### src/rtl/freq_period_meter.sv
//----------------------------------------------------------------------------
// freq_period_meter
//
// Measures the period and the high time of a slow, asynchronous input,
// counted in clk_in cycles. The input passes through a 2-flop synchronizer.
// A third flop provides rising-edge detection. Successive rising edges
// bracket one measurement.
//
// Optional build macro: DUTY_PCT_EN. When it is defined, a sequential
// restoring divider produces floor(high*100/period). When it is not defined,
// duty_pct and duty_valid are tied to 0.
//
// Ports:
//   clk_in      in   system clock; all logic runs on its rising edge
//   rst         in   asynchronous active-high reset
//   sig_in      in   signal under measurement (asynchronous)
//   period_out  out  [CNT_W] last measured period, in clk_in cycles
//   high_out    out  [CNT_W] last measured high time, in clk_in cycles
//   meas_valid  out  one-cycle pulse when period_out/high_out update
//   timeout     out  level: no rising edge for TIMEOUT_CYC cycles
//   duty_pct    out  [7] duty cycle in integer percent, floored
//   duty_valid  out  one-cycle pulse when duty_pct updates
//
// Strobe semantics: meas_valid and duty_valid are single-cycle pulses with no
// back-pressure. The matching data outputs are valid in the pulse cycle. They
// hold their value until the next pulse, or until a timeout zeroes them.
//----------------------------------------------------------------------------
`timescale 1ns/1ps
module freq_period_meter #(
  parameter int INPUT_HZ    = 100_000_000,
  parameter int CNT_W       = 24,
  parameter int TIMEOUT_CYC = INPUT_HZ / 100
) (
  input  logic             clk_in,
  input  logic             rst,
  input  logic             sig_in,
  output logic [CNT_W-1:0] period_out,
  output logic [CNT_W-1:0] high_out,
  output logic             meas_valid,
  output logic             timeout,
  output logic [6:0]       duty_pct,
  output logic             duty_valid
);

  localparam logic ST_IDLE    = 1'b0;
  localparam logic ST_MEASURE = 1'b1;

  localparam logic [CNT_W-1:0] CNT_ONE = CNT_W'(1);
  localparam logic [CNT_W-1:0] CNT_MAX = {CNT_W{1'b1}};
  localparam logic [CNT_W-1:0] TO_VAL  = CNT_W'(TIMEOUT_CYC);

  logic             state;
  logic             s1, s2, s3;
  logic             rise;
  logic [CNT_W-1:0] per_cnt;
  logic [CNT_W-1:0] hi_cnt;

  assign rise = s2 & ~s3;

  always_ff @(posedge clk_in or posedge rst) begin
    if (rst) begin
      state      <= ST_IDLE;
      s1         <= 1'b0;
      s2         <= 1'b0;
      s3         <= 1'b0;
      per_cnt    <= '0;
      hi_cnt     <= '0;
      period_out <= '0;
      high_out   <= '0;
      meas_valid <= 1'b0;
      timeout    <= 1'b0;
    end else begin
      s1         <= sig_in;
      s2         <= s1;
      s3         <= s2;
      meas_valid <= 1'b0;
      case (state)
        ST_IDLE: begin
          // The first edge after reset or timeout only opens a window.
          if (rise) begin
            per_cnt <= CNT_ONE;
            hi_cnt  <= CNT_ONE;
            state   <= ST_MEASURE;
          end
        end
        ST_MEASURE: begin
          // An edge that lands on the timeout cycle still counts as a
          // measurement, so the edge test comes first.
          if (rise) begin
            period_out <= per_cnt;
            high_out   <= hi_cnt;
            meas_valid <= 1'b1;
            timeout    <= 1'b0;
            per_cnt    <= CNT_ONE;
            hi_cnt     <= CNT_ONE;
          end else if (per_cnt == TO_VAL) begin
            timeout    <= 1'b1;
            period_out <= '0;
            high_out   <= '0;
            state      <= ST_IDLE;
          end else begin
            if (per_cnt != CNT_MAX) per_cnt <= per_cnt + 1'b1;
            if (s2 && (hi_cnt != CNT_MAX)) hi_cnt <= hi_cnt + 1'b1;
          end
        end
        default: state <= ST_IDLE;
      endcase
    end
  end

`ifdef DUTY_PCT_EN
  localparam int DW = CNT_W + 7;

  logic          to_fire;
  logic [DW-1:0] div_rem;
  logic [DW-1:0] den_sh;
  logic [DW-1:0] rem_next;
  logic [6:0]    div_q;
  logic [6:0]    q_next;
  logic [2:0]    div_idx;
  logic          div_busy;
  logic          ge;

  // This matches the timeout branch of the FSM above.
  assign to_fire = (state == ST_MEASURE) && !rise && (per_cnt == TO_VAL);

  // There is one quotient bit per iteration, MSB first. period_out is stable
  // for the whole division. Either a new measurement aborts the division, or
  // a timeout does.
  assign den_sh   = DW'(period_out) << div_idx;
  assign ge       = (div_rem >= den_sh);
  assign rem_next = ge ? (div_rem - den_sh) : div_rem;
  assign q_next   = {div_q[5:0], ge};

  always_ff @(posedge clk_in or posedge rst) begin
    if (rst) begin
      div_rem    <= '0;
      div_q      <= '0;
      div_idx    <= '0;
      div_busy   <= 1'b0;
      duty_pct   <= '0;
      duty_valid <= 1'b0;
    end else begin
      duty_valid <= 1'b0;
      if (to_fire) begin
        div_busy <= 1'b0;
        duty_pct <= '0;
      end else if (meas_valid) begin
        div_rem  <= DW'(high_out) * DW'(100);
        div_q    <= '0;
        div_idx  <= 3'd6;
        div_busy <= 1'b1;
      end else if (div_busy) begin
        div_rem <= rem_next;
        div_q   <= q_next;
        if (div_idx == 3'd0) begin
          div_busy   <= 1'b0;
          duty_pct   <= (q_next > 7'd100) ? 7'd100 : q_next;
          duty_valid <= 1'b1;
        end else begin
          div_idx <= div_idx - 3'd1;
        end
      end
    end
  end
`else
  assign duty_pct   = 7'd0;
  assign duty_valid = 1'b0;
`endif

endmodule

### config.mk
export PLATFORM = asap7
export DESIGN_NAME = freq_period_meter
export DESIGN_NICKNAME = d
export VERILOG_FILES = /design/src/rtl/freq_period_meter.sv
export SDC_FILE = /design/constraint.sdc
export NUM_CORES = 1
export LEC_CHECK = 0
export BUFFER_PORTS_ARGS = -buffer_cell BUFx4_ASAP7_75t_R
export CORE_UTILIZATION = 45
export CORNER = TC
export DETAILED_ROUTE_END_ITERATION = 7
export GPL_TIMING_DRIVEN = 0
export PLACE_DENSITY = 0.73
export SYNTH_ARGS = -nofsm -noshare
export SYNTH_HDL_FRONTEND = slang
export SYNTH_SLANG_ARGS = --single-unit
### constraint.sdc
# times in ps, capacitances in fF
create_clock -name clk_in -period 690 [get_ports clk_in]
set_input_delay 34.5 -clock clk_in [delete_from_list [all_inputs] [get_ports clk_in]]
set_output_delay 34.5 -clock clk_in [all_outputs]
set_load 5 [all_outputs]
==> run metrics, run 1 <==
RR Startpoint=per_cnt[3]; CTS tree=done; average wire per standard cell=around 1.9 um; effective utilization at floorplan=a little under half; CORE AREA=164 um^2; clock buffer count from CTS=9; Post-Layout Cell Count=780; mapped cell area=between 70 and 80 um^2; number of global-route vias before repair=just under 5000; GRT Overall Usage=8.23%; fill count=roughly 860; Pwr Density=3210 mW/mm^2; Yosys warnings=1; setup violators final=0; drt first pass iters=3; global-route wire length before repair=2.42 mm; CP Data Arrival Time=roughly 460 ps; status=complete, no violations; Worst Setup SP=per_cnt[3]; Final Cycle Share=about three fifths; Worst Tran Pin Value=approximately 120 ps; number of synthesized register bits=102; detailed-placement wirelength estimate=~1.1 mm; Synth cell types=31; H-tree Lvls=3; number of I/O pins=approximately 60; multi-input logic area=30.0 um^2; Synth Area per Inst=~0.15 um^2; HP Class=input pin to flop; diodes inserted=0; R2R Setup Slk=roughly 280 ps; CTS resizes=0; CP required=between 700 and 800 ps; Critical path destination=per_cnt[0]; DRT iter0 DRCs=107; count leader, synth=DFFASRHQNx1; Async S/R FF share, synth=between 90% and 100%; Die Ht=between 10 and 15 um; via count=5364; Clock Latency Late Sink=67 ps; final hold vios=0; CTS Sinks=approximately 100; Main synth FF type=DFFASRHQNx1; top-area cell type share of the netlist area=51.0%; register area=just under 40 um^2; drc violations=0; share of layout cells above drive strength 1=~23%; top cells by count, synth=DFFASRHQNx1 (102), INVx1 (88), OAI22x1 (50); critical path endpoint category=flop; unrepaired setup endpoints after global routing=no; clock slew at reported path FFs=between 20 and 30 ps; pins over their slew limit=0; Clock Tree Root=BUFx4; Pleak=between 60 and 70 nW; FP Rows=between 40 and 50; maxcap violations=0; GRT Residual Overflow=0; setup TNS=0 ps; min Tclk post-route=between 400 and 500 ps; antenna viol nets, final=0; Placer Congestion=between 0.5 and 0.6; Bufs on Longest Clock Path=2; routed vias/inst=6.88; area added between synthesis and finish=20.2%; Worst VDD drop=about 1.1 mV; nets=about 700; dominant cells by area after synthesis=DFFASRHQNx1 (51%), OAI22x1 (9.6%), INVx1 (5.1%); worst r2r dst=per_cnt[0]; Worst Clk Skew=about 5.2 ps; crit path kind=flop to flop; final WL=roughly 1.5 mm; startpoint types=flop; Gate Count Post-Synth=about 510; IO buf count=52; slew margin rel.=63.9%; Post-CTS Setup Bufs=0; sequential area share after synthesis=51.0%; DIE AREA=~220 um^2; Cells after DPL=approximately 760; Max Clock Freq=between 2 and 2.5 GHz; die width=15.0 um; Worst Path Max Fanout=10; pin count of the biggest net entering global routing=38; cell taking the most area after synthesis=DFFASRHQNx1; cells on worst reg2reg path=8
flip-flops by register name (all words and copies together) (netlist names):
name,flops
hi_cnt,24
s2,1
high_out,24
s3,1
per_cnt,24
meas_valid,1
s1,1
period_out,24
timeout,1
state,1
placed cells by master, fill, tap and decap left out:
cell,n
INVx1,87
OR2x2,10
AND5x1,3
BUFx4,61
AO32x1,4
AO21x1,31
AO31x2,1
AOI21x1,13
BUFx8,1
DFFASRHQNx1,102
OA211x2,4
OA31x2,1
NOR2x1,17
BUFx3,5
AO21x2,1
OR4x1,22
TIEHIx1,102
BUFx6f,2
OR3x1,29
XNOR2x1,1
INVx3,1
OR5x1,4
AND2x2,8
BUFx10,2
AND4x1,10
NAND2x1,11
OAI21x1,18
TIELOx1,8
AO221x1,1
OAI22x1,50
NOR3x1,6
AOI211x1,1
AND3x1,7
BUFx16f,2
OA21x2,21
BUFx2,39
repair_timing:
item	4_1_cts	5_1_grt
hold buffers	3	0
endpoints found under the setup margin	0	0
hold endpoints to repair	37	0
routing by layer:
| metal | routed length [um] | vias up | track usage, % |
|---|---|---|---|
| M1 | - | 1972 | - |
| M2 | 536 | 2982 | 18.4 |
| M3 | 785 | 358 | 17.5 |
| M4 | 127 | 52 | 2.06 |
| M5 | 33 | 0 | 2.05 |
| M6 | 0 | 0 | 0 |
| M7 | 0 | - | 0 |
final cells by class:
| class | count | share of cell area [%] |
|---|---|---|
| multi-input combinational | 274 | 32.9 |
| inverter | 88 | 4.26 |
| timing repair buffer | 57 | 6.77 |
| buffer | 41 | 3.52 |
| tie | 110 | 5.28 |
| sequential | 102 | 42.5 |
| tap | 94 | 3.01 |
| clock buffer | 14 | 1.81 |
cells by family (layout without fill, tap and decap cells):
| kind of cell | count (synthesis) | count (layout) | synth area share [%] |
|---|---|---|---|
| AOI/OAI and AO/OA | 146 | 146 | 23.2 |
| xor gates and xnor gates | 1 | 1 | 0.231 |
| buffers and inverters | 129 | 200 | 9.31 |
| DFF | 102 | 102 | 51.0 |
| other | 2 | 110 | 0.115 |
| and+or+nand+nor | 127 | 127 | 16.1 |
worst min path at each step:
stage / slack (ps) / from / end / cells past startpoint
after floorplan: 24 / sig_in / s1 / 0
after global placement: 47 / sig_in / s1 / 1
after detailed placement: 47 / sig_in / s1 / 1
after CTS: 6 / sig_in / s1 / 3
after global routing: 3 / sig_in / s1 / 3
final: 7 / sig_in / s1 / 3
stage by stage:
step / instance area (um^2) / power (mW) / utilization (%) / setup slack, ps / hold slack, ps
6_report: 91.1 / 0.292 / 55.6 / 283 / 7.36
5_1_grt: 91.1 / 0.303 / 55.6 / 276 / 3.03
3_5_place_dp: 89.2 / 0.199 / 54.5 / 294 / 47.1
2_1_floorplan: 80.5 / 0.182 / - / 313 / 24.1
4_1_cts: 91.1 / 0.295 / 55.6 / 288 / 5.89
3_3_place_gp: 88.5 / 0.197 / 54.1 / 294 / 47.1
power breakdown:
part | internal [mW] | switching [mW]
clock network | 0.0434 | 0.0532
registers | 0.117 | 0.0112
logic | 0.0268 | 0.0405
total | 0.188 | 0.105
worst max-delay path: stages, from the launching register on:
cell	delay, ps
DFFASRHQNx1	88
OR5x1	54
BUFx3	26
OR4x1	40
BUFx6f	25
NOR3x1	33
OR3x1	37
BUFx2	49
OA21x2	32
Power figures use the tool's default switching activity.
==> run 2: changes to the inputs <==
Settings changed: PLACE_DENSITY 0.73 to 0.76.
Clock period 690 ps to 370 ps, I/O delays scaled along.
==> run 2 against run 1 <==
Sequential share of layout area down 0.98 points; first-iteration DRC count grew 37%; worst hold slack lost 1.1 ps; register-to-register slack worse by 280 ps; sequential cell count did not move; clock skew up 0.18 ps; largest power group unchanged.
==> run metrics, run 2 (synthesis results as in run 1) <==
status=complete, no violations; antenna viol nets, final=0; Placer Congestion=approximately 0.55; number of I/O pins=between 60 and 70; Pleak=slightly above 70 nW; detailed-placement wirelength estimate=~1.1 mm; H-tree Lvls=3; dpl ws=-27.4 ps; Pwr Density=between 6000 and 7000 mW/mm^2; Bufs on Longest Clock Path=2; IO buf count=52; DIE AREA=between 200 and 250 um^2; maxcap violations=0; global-route wire length before repair=between 2 and 2.5 mm; worst setup margin=7.98 ps; effective utilization at floorplan=a little under half; Cells after DPL=between 700 and 800; share of layout cells above drive strength 1=approximately a quarter; Max Clock Freq=between 2 and 3 GHz; CP required=approximately 420 ps; area added between synthesis and finish=23.1%; critical path endpoint category=flop; M3 wire length=between 800 and 900 um; via count=5452; unrepaired setup endpoints after global routing=no; Worst Tran Pin Value=between 90 and 100 ps; Clock Latency Late Sink=slightly below 70 ps; Top delay family on crit path=simple AND/OR/NAND/NOR gates; Die Ht=~15 um; HP Class=input pin to asynchronous set/reset pin; hold slack=between 6 and 7 ps; slew margin rel.=71.3%; drt first pass iters=3; routed vias/inst=slightly below 7; Bufs and invs on worst path=2; CTS Sinks=102; Worst Clk Skew=5.41 ps; CP max-delay cell=DFFASRHQNx1; number of global-route vias before repair=5055; crit path kind=flop to flop; Final Util=56.9%; final WL=approximately 1.5 mm; DRT iter0 DRCs=approximately 150; most frequent cells in the layout=DFFASRHQNx1 (102), TIEHIx1 (102), INVx1 (87); Final Cycle Share=a little over nine tenths; clock slew at reported path FFs=roughly 29 ps; crit-path cells=OR5x1, BUFx3, OR4x1, BUFx6f, OR4x1, OR4x1, XNOR2x1, OAI22x1; nets=703; min Tclk post-route=approximately 360 ps; top sig layer=M5; die width=15.0 um; diodes inserted=0; drc violations=0; M4 WL=between 100 and 150 um; fill count=between 800 and 900; final hold vios=0; CORE AREA=approximately 160 um^2; GRT Residual Overflow=0; pin count of the biggest net entering global routing=about 40; CP most frequent cell=OR4x1; CP peak stage delay=70 ps; Worst Path Max Fanout=8; DRT M2 WL=roughly 520 um; Post-Layout Cell Count=around 800; CP Data Arrival Time=slightly above 400 ps; Clock Tree Root=BUFx4; startpoint types=flop; Worst VDD drop=about 1.8 mV; setup violators final=0; FP Rows=47; CTS tree=done; clock buffer count from CTS=9; GRT Overall Usage=~8.5%; average wire per standard cell=about 1.9 um; pins over their slew limit=0
==> run 2: cell count changes in the layout (fill, tap and decap cells not counted) <==
cell     delta
AND4x2      +1
BUFx16f     -1
BUFx3      +17
BUFx4f      +3
BUFx24      +1
BUFx2       -3
BUFx8       +1
NOR3x2      +1
AND4x1      -1
NOR3x1      -1
INVx5       +1
==> run 2: path summary, 6_finish.rpt <==
path	startpoint	endpoint	slack, ps	cells past startpoint
setup reg to reg	per_cnt[2]	per_cnt[19]	8	8
hold reg to reg	s1	s2	43	1
max in group asynchronous	rst	high_out[19]	282	5
min in group clk_in	sig_in	s1	9	4
hold / removal	rst	per_cnt[14]	6	4
setup / recovery	per_cnt[2]	per_cnt[19]	8	8
==> run 2: per-layer routing <==
layer | global-route usage, % | vias to the layer above
M6 | 0 | 0
M5 | 2.42 | 0
M1 | - | 2006
M4 | 1.82 | 50
M2 | 18.1 | 3069
M7 | 0 | -
M3 | 18.7 | 327
==> run 2: metrics by stage <==
| step | power (mW) | TNS [ps] | cell area, um^2 |
|---|---|---|---|
| 2_1_floorplan | 0.340 | -3.36 | 80.5 |
| 3_3_place_gp | 0.367 | -795 | 88.5 |
| 3_5_place_dp | 0.372 | -265 | 89.3 |
| 4_1_cts | 0.573 | 0 | 92.7 |
| 5_1_grt | 0.588 | 0 | 93.2 |
| 6_report | 0.570 | 0 | 93.2 |
==> run 2: repair_timing <==
action                                  CTS  global route
hold buffers                              5             0
endpoints found under the setup margin   45            16
pin swaps                                 2             3
gates resized for setup                   6             4
hold endpoints to repair                 24             0
setup buffers                             9             7
==> run 2: power by group <==
group / total [mW] / internal (mW) / switching (mW)
sequential: 0.234 / 0.219 / 0.0155
combinational: 0.140 / 0.0560 / 0.0843
clock: 0.196 / 0.0915 / 0.104
total: 0.570 / 0.366 / 0.204
==> run 2: cell type report <==
| class | count | area [um^2] | share of cell area, % |
|---|---|---|---|
| buffer | 40 | 3.22 | 3.46 |
| timing repair buffer | 75 | 7.89 | 8.46 |
| sequential | 102 | 38.7 | 41.5 |
| multi-input combinational | 274 | 30.1 | 32.3 |
| clock inverter | 1 | 0.102 | 0.109 |
| inverter | 88 | 3.88 | 4.16 |
| tap | 94 | 2.74 | 2.94 |
| clock buffer | 15 | 1.82 | 1.95 |
| tie | 110 | 4.81 | 5.16 |
==> run 2: tightest hold or removal path, stage by stage <==
cell and delay, ps:
BUFx2 15, BUFx4 24, BUFx2 20, INVx3 31
==> run 3: changes to the inputs <==
==> constraint.sdc (replaced) <==
# times in ps, capacitances in fF
create_clock -name clk_in -period 370 [get_ports clk_in]
set_input_delay 74 -clock clk_in [delete_from_list [all_inputs] [get_ports clk_in]]
set_output_delay 74 -clock clk_in [all_outputs]
set_load 5 [all_outputs]
==> run 3 against run 2 <==
Worst hold slack improved by 5.9 ps; setup slack improved by 0.41 ps; die area unchanged; critical endpoint unchanged.
==> run metrics, run 3 (synthesis results as in run 1) <==
DIE AREA=224 um^2; DRT M2 WL=about 520 um; clock slew at reported path FFs=roughly 27 ps; unrepaired setup endpoints after global routing=no; M4 WL=roughly 120 um; maxcap violations=0; routing usage on M3=between 10% and 20%; pins over their slew limit=0; effective utilization at floorplan=a little under half; M3 wire length=around 840 um; routed vias/inst=approximately 7; H-tree Lvls=3; global-route wire length before repair=roughly 2.5 mm; final hold vios=0; Top delay family on crit path=simple AND/OR/NAND/NOR gates; Max Clock Freq=approximately 2.8 GHz; Worst Clk Skew=5.46 ps; Bufs and invs on worst path=2; detailed-placement wirelength estimate=1.10 mm; DRT iter0 DRCs=between 100 and 150; Worst VDD drop=1.79 mV; critical path endpoint category=flop; CP max-delay cell=DFFASRHQNx1; Combinational Power Share=around 25%; share of layout cells above drive strength 1=between 20 and 30%; HP Class=input pin to flop; via count=roughly 5400; internal power=around 0.37 mW; multi-input logic area=between 30 and 40 um^2; Clock Tree Root=BUFx4; diodes inserted=0; CP required=between 400 and 500 ps; die width=about 15 um; slew margin rel.=between 70% and 80%; IO buf count=between 50 and 60; number of I/O pins=between 60 and 70; Pwr Density=~6100 mW/mm^2; CTS tree=done; hold slack=12.1 ps; number of global-route vias before repair=5027; CP Data Arrival Time=410 ps; Worst Path Max Fanout=8; Clock Latency Late Sink=approximately 68 ps; FP Rows=47; Clk network pwr share=about a third; clock buffer count from CTS=9; Final Cycle Share=between 90 and 100%; M4 GRT Util=between 1.5 and 2%; Pleak=just over 70 nW; fill count=828; register area=between 30 and 40 um^2; drc violations=0; crit path kind=flop to flop; setup violators final=0; setup TNS=0 ps; Final Util=~57%; area added between synthesis and finish=22.6%; drt first pass iters=3; Placer Congestion=about 0.55; antenna viol nets, final=0; Switching Fraction=35.8%; CORE AREA=~160 um^2; Worst Tran Pin Value=around 90 ps; GRT Overall Usage=about 8.4%; startpoint types=flop; pin count of the biggest net entering global routing=41; Seq pwr share=between 40% and 50%; CP peak stage delay=70 ps; CP most frequent cell=OR4x1; M2 Usage GRT=a little under a fifth; most frequent cells in the layout=DFFASRHQNx1 (102), TIEHIx1 (102), INVx1 (87); final WL=~1.5 mm; CTS Sinks=102; GR peak layer=M3; GRT Residual Overflow=0; Die Ht=between 10 and 15 um; average wire per standard cell=about 1.9 um; status=complete, no violations; nets=roughly 700; crit-path cells=OR5x1, BUFx3, OR4x1, BUFx6f, OR4x1, OR4x1, XNOR2x1, OAI22x1; Psw=a little over 0.2 mW; Bufs on Longest Clock Path=2; min Tclk post-route=362 ps
==> run 3: cell count changes in the layout (fill, tap and decap cells not counted), sizes merged <==
cell / previous run / this run
BUF: 130 / 125
==> run 3: path summary, 6_finish.rpt <==
check                           start      endpoint  slack, ps  cells past startpoint
setup / recovery           per_cnt[2]   per_cnt[19]          8                      8
hold / removal                 sig_in            s1         12                      1
setup reg to reg           per_cnt[2]   per_cnt[19]          8                      8
hold reg to reg                    s1            s2         43                      1
max in group asynchronous         rst  high_out[19]        262                      3
min in group asynchronous         rst   per_cnt[11]         26                      2
==> run 3: layout make-up <==
type	instances	area share (%)
buffer	40	3.47
clock buffer	15	1.96
clock inverter	1	0.110
inverter	88	4.18
multi-input combinational	274	32.4
sequential	102	41.6
tap	94	2.95
tie	110	5.18
timing repair buffer	70	8.10
==> run 3: power by group through the flow <==
| stage | combinational (mW) | sequential [mW] | clock (mW) |
|---|---|---|---|
| floorplan | 0.0972 | 0.243 | 0 |
| global placement | 0.120 | 0.247 | 0 |
| detailed placement | 0.125 | 0.247 | 0 |
| CTS | 0.140 | 0.234 | 0.198 |
| global route | 0.146 | 0.235 | 0.207 |
| finish | 0.139 | 0.234 | 0.196 |
==> run 3: timing repair <==
action	4_1_cts	5_1_grt
endpoints found under the setup margin	45	16
hold buffers	0	0
pin swaps	2	3
gates resized for setup	6	4
setup buffers	9	7
==> run 3: per-layer routing <==
layer,vias up,share of wire (%)
M1,1996,-
M2,3050,34
M3,320,55
M4,50,8.1
M5,0,2.6
M6,0,0
M7,-,0
==> run 3: stage by stage <==
stage / power, mW / instance area, um^2 / worst slack (ps) / cells
finish: 0.570 / 92.9 / 8.39 / 794
floorplan: 0.340 / 80.5 / -3.36 / 615
detailed placement: 0.372 / 89.3 / -27.4 / 763
global placement: 0.367 / 88.5 / -63.8 / 761
global route: 0.587 / 92.9 / 3.69 / 794
CTS: 0.572 / 92.3 / 1.55 / 788
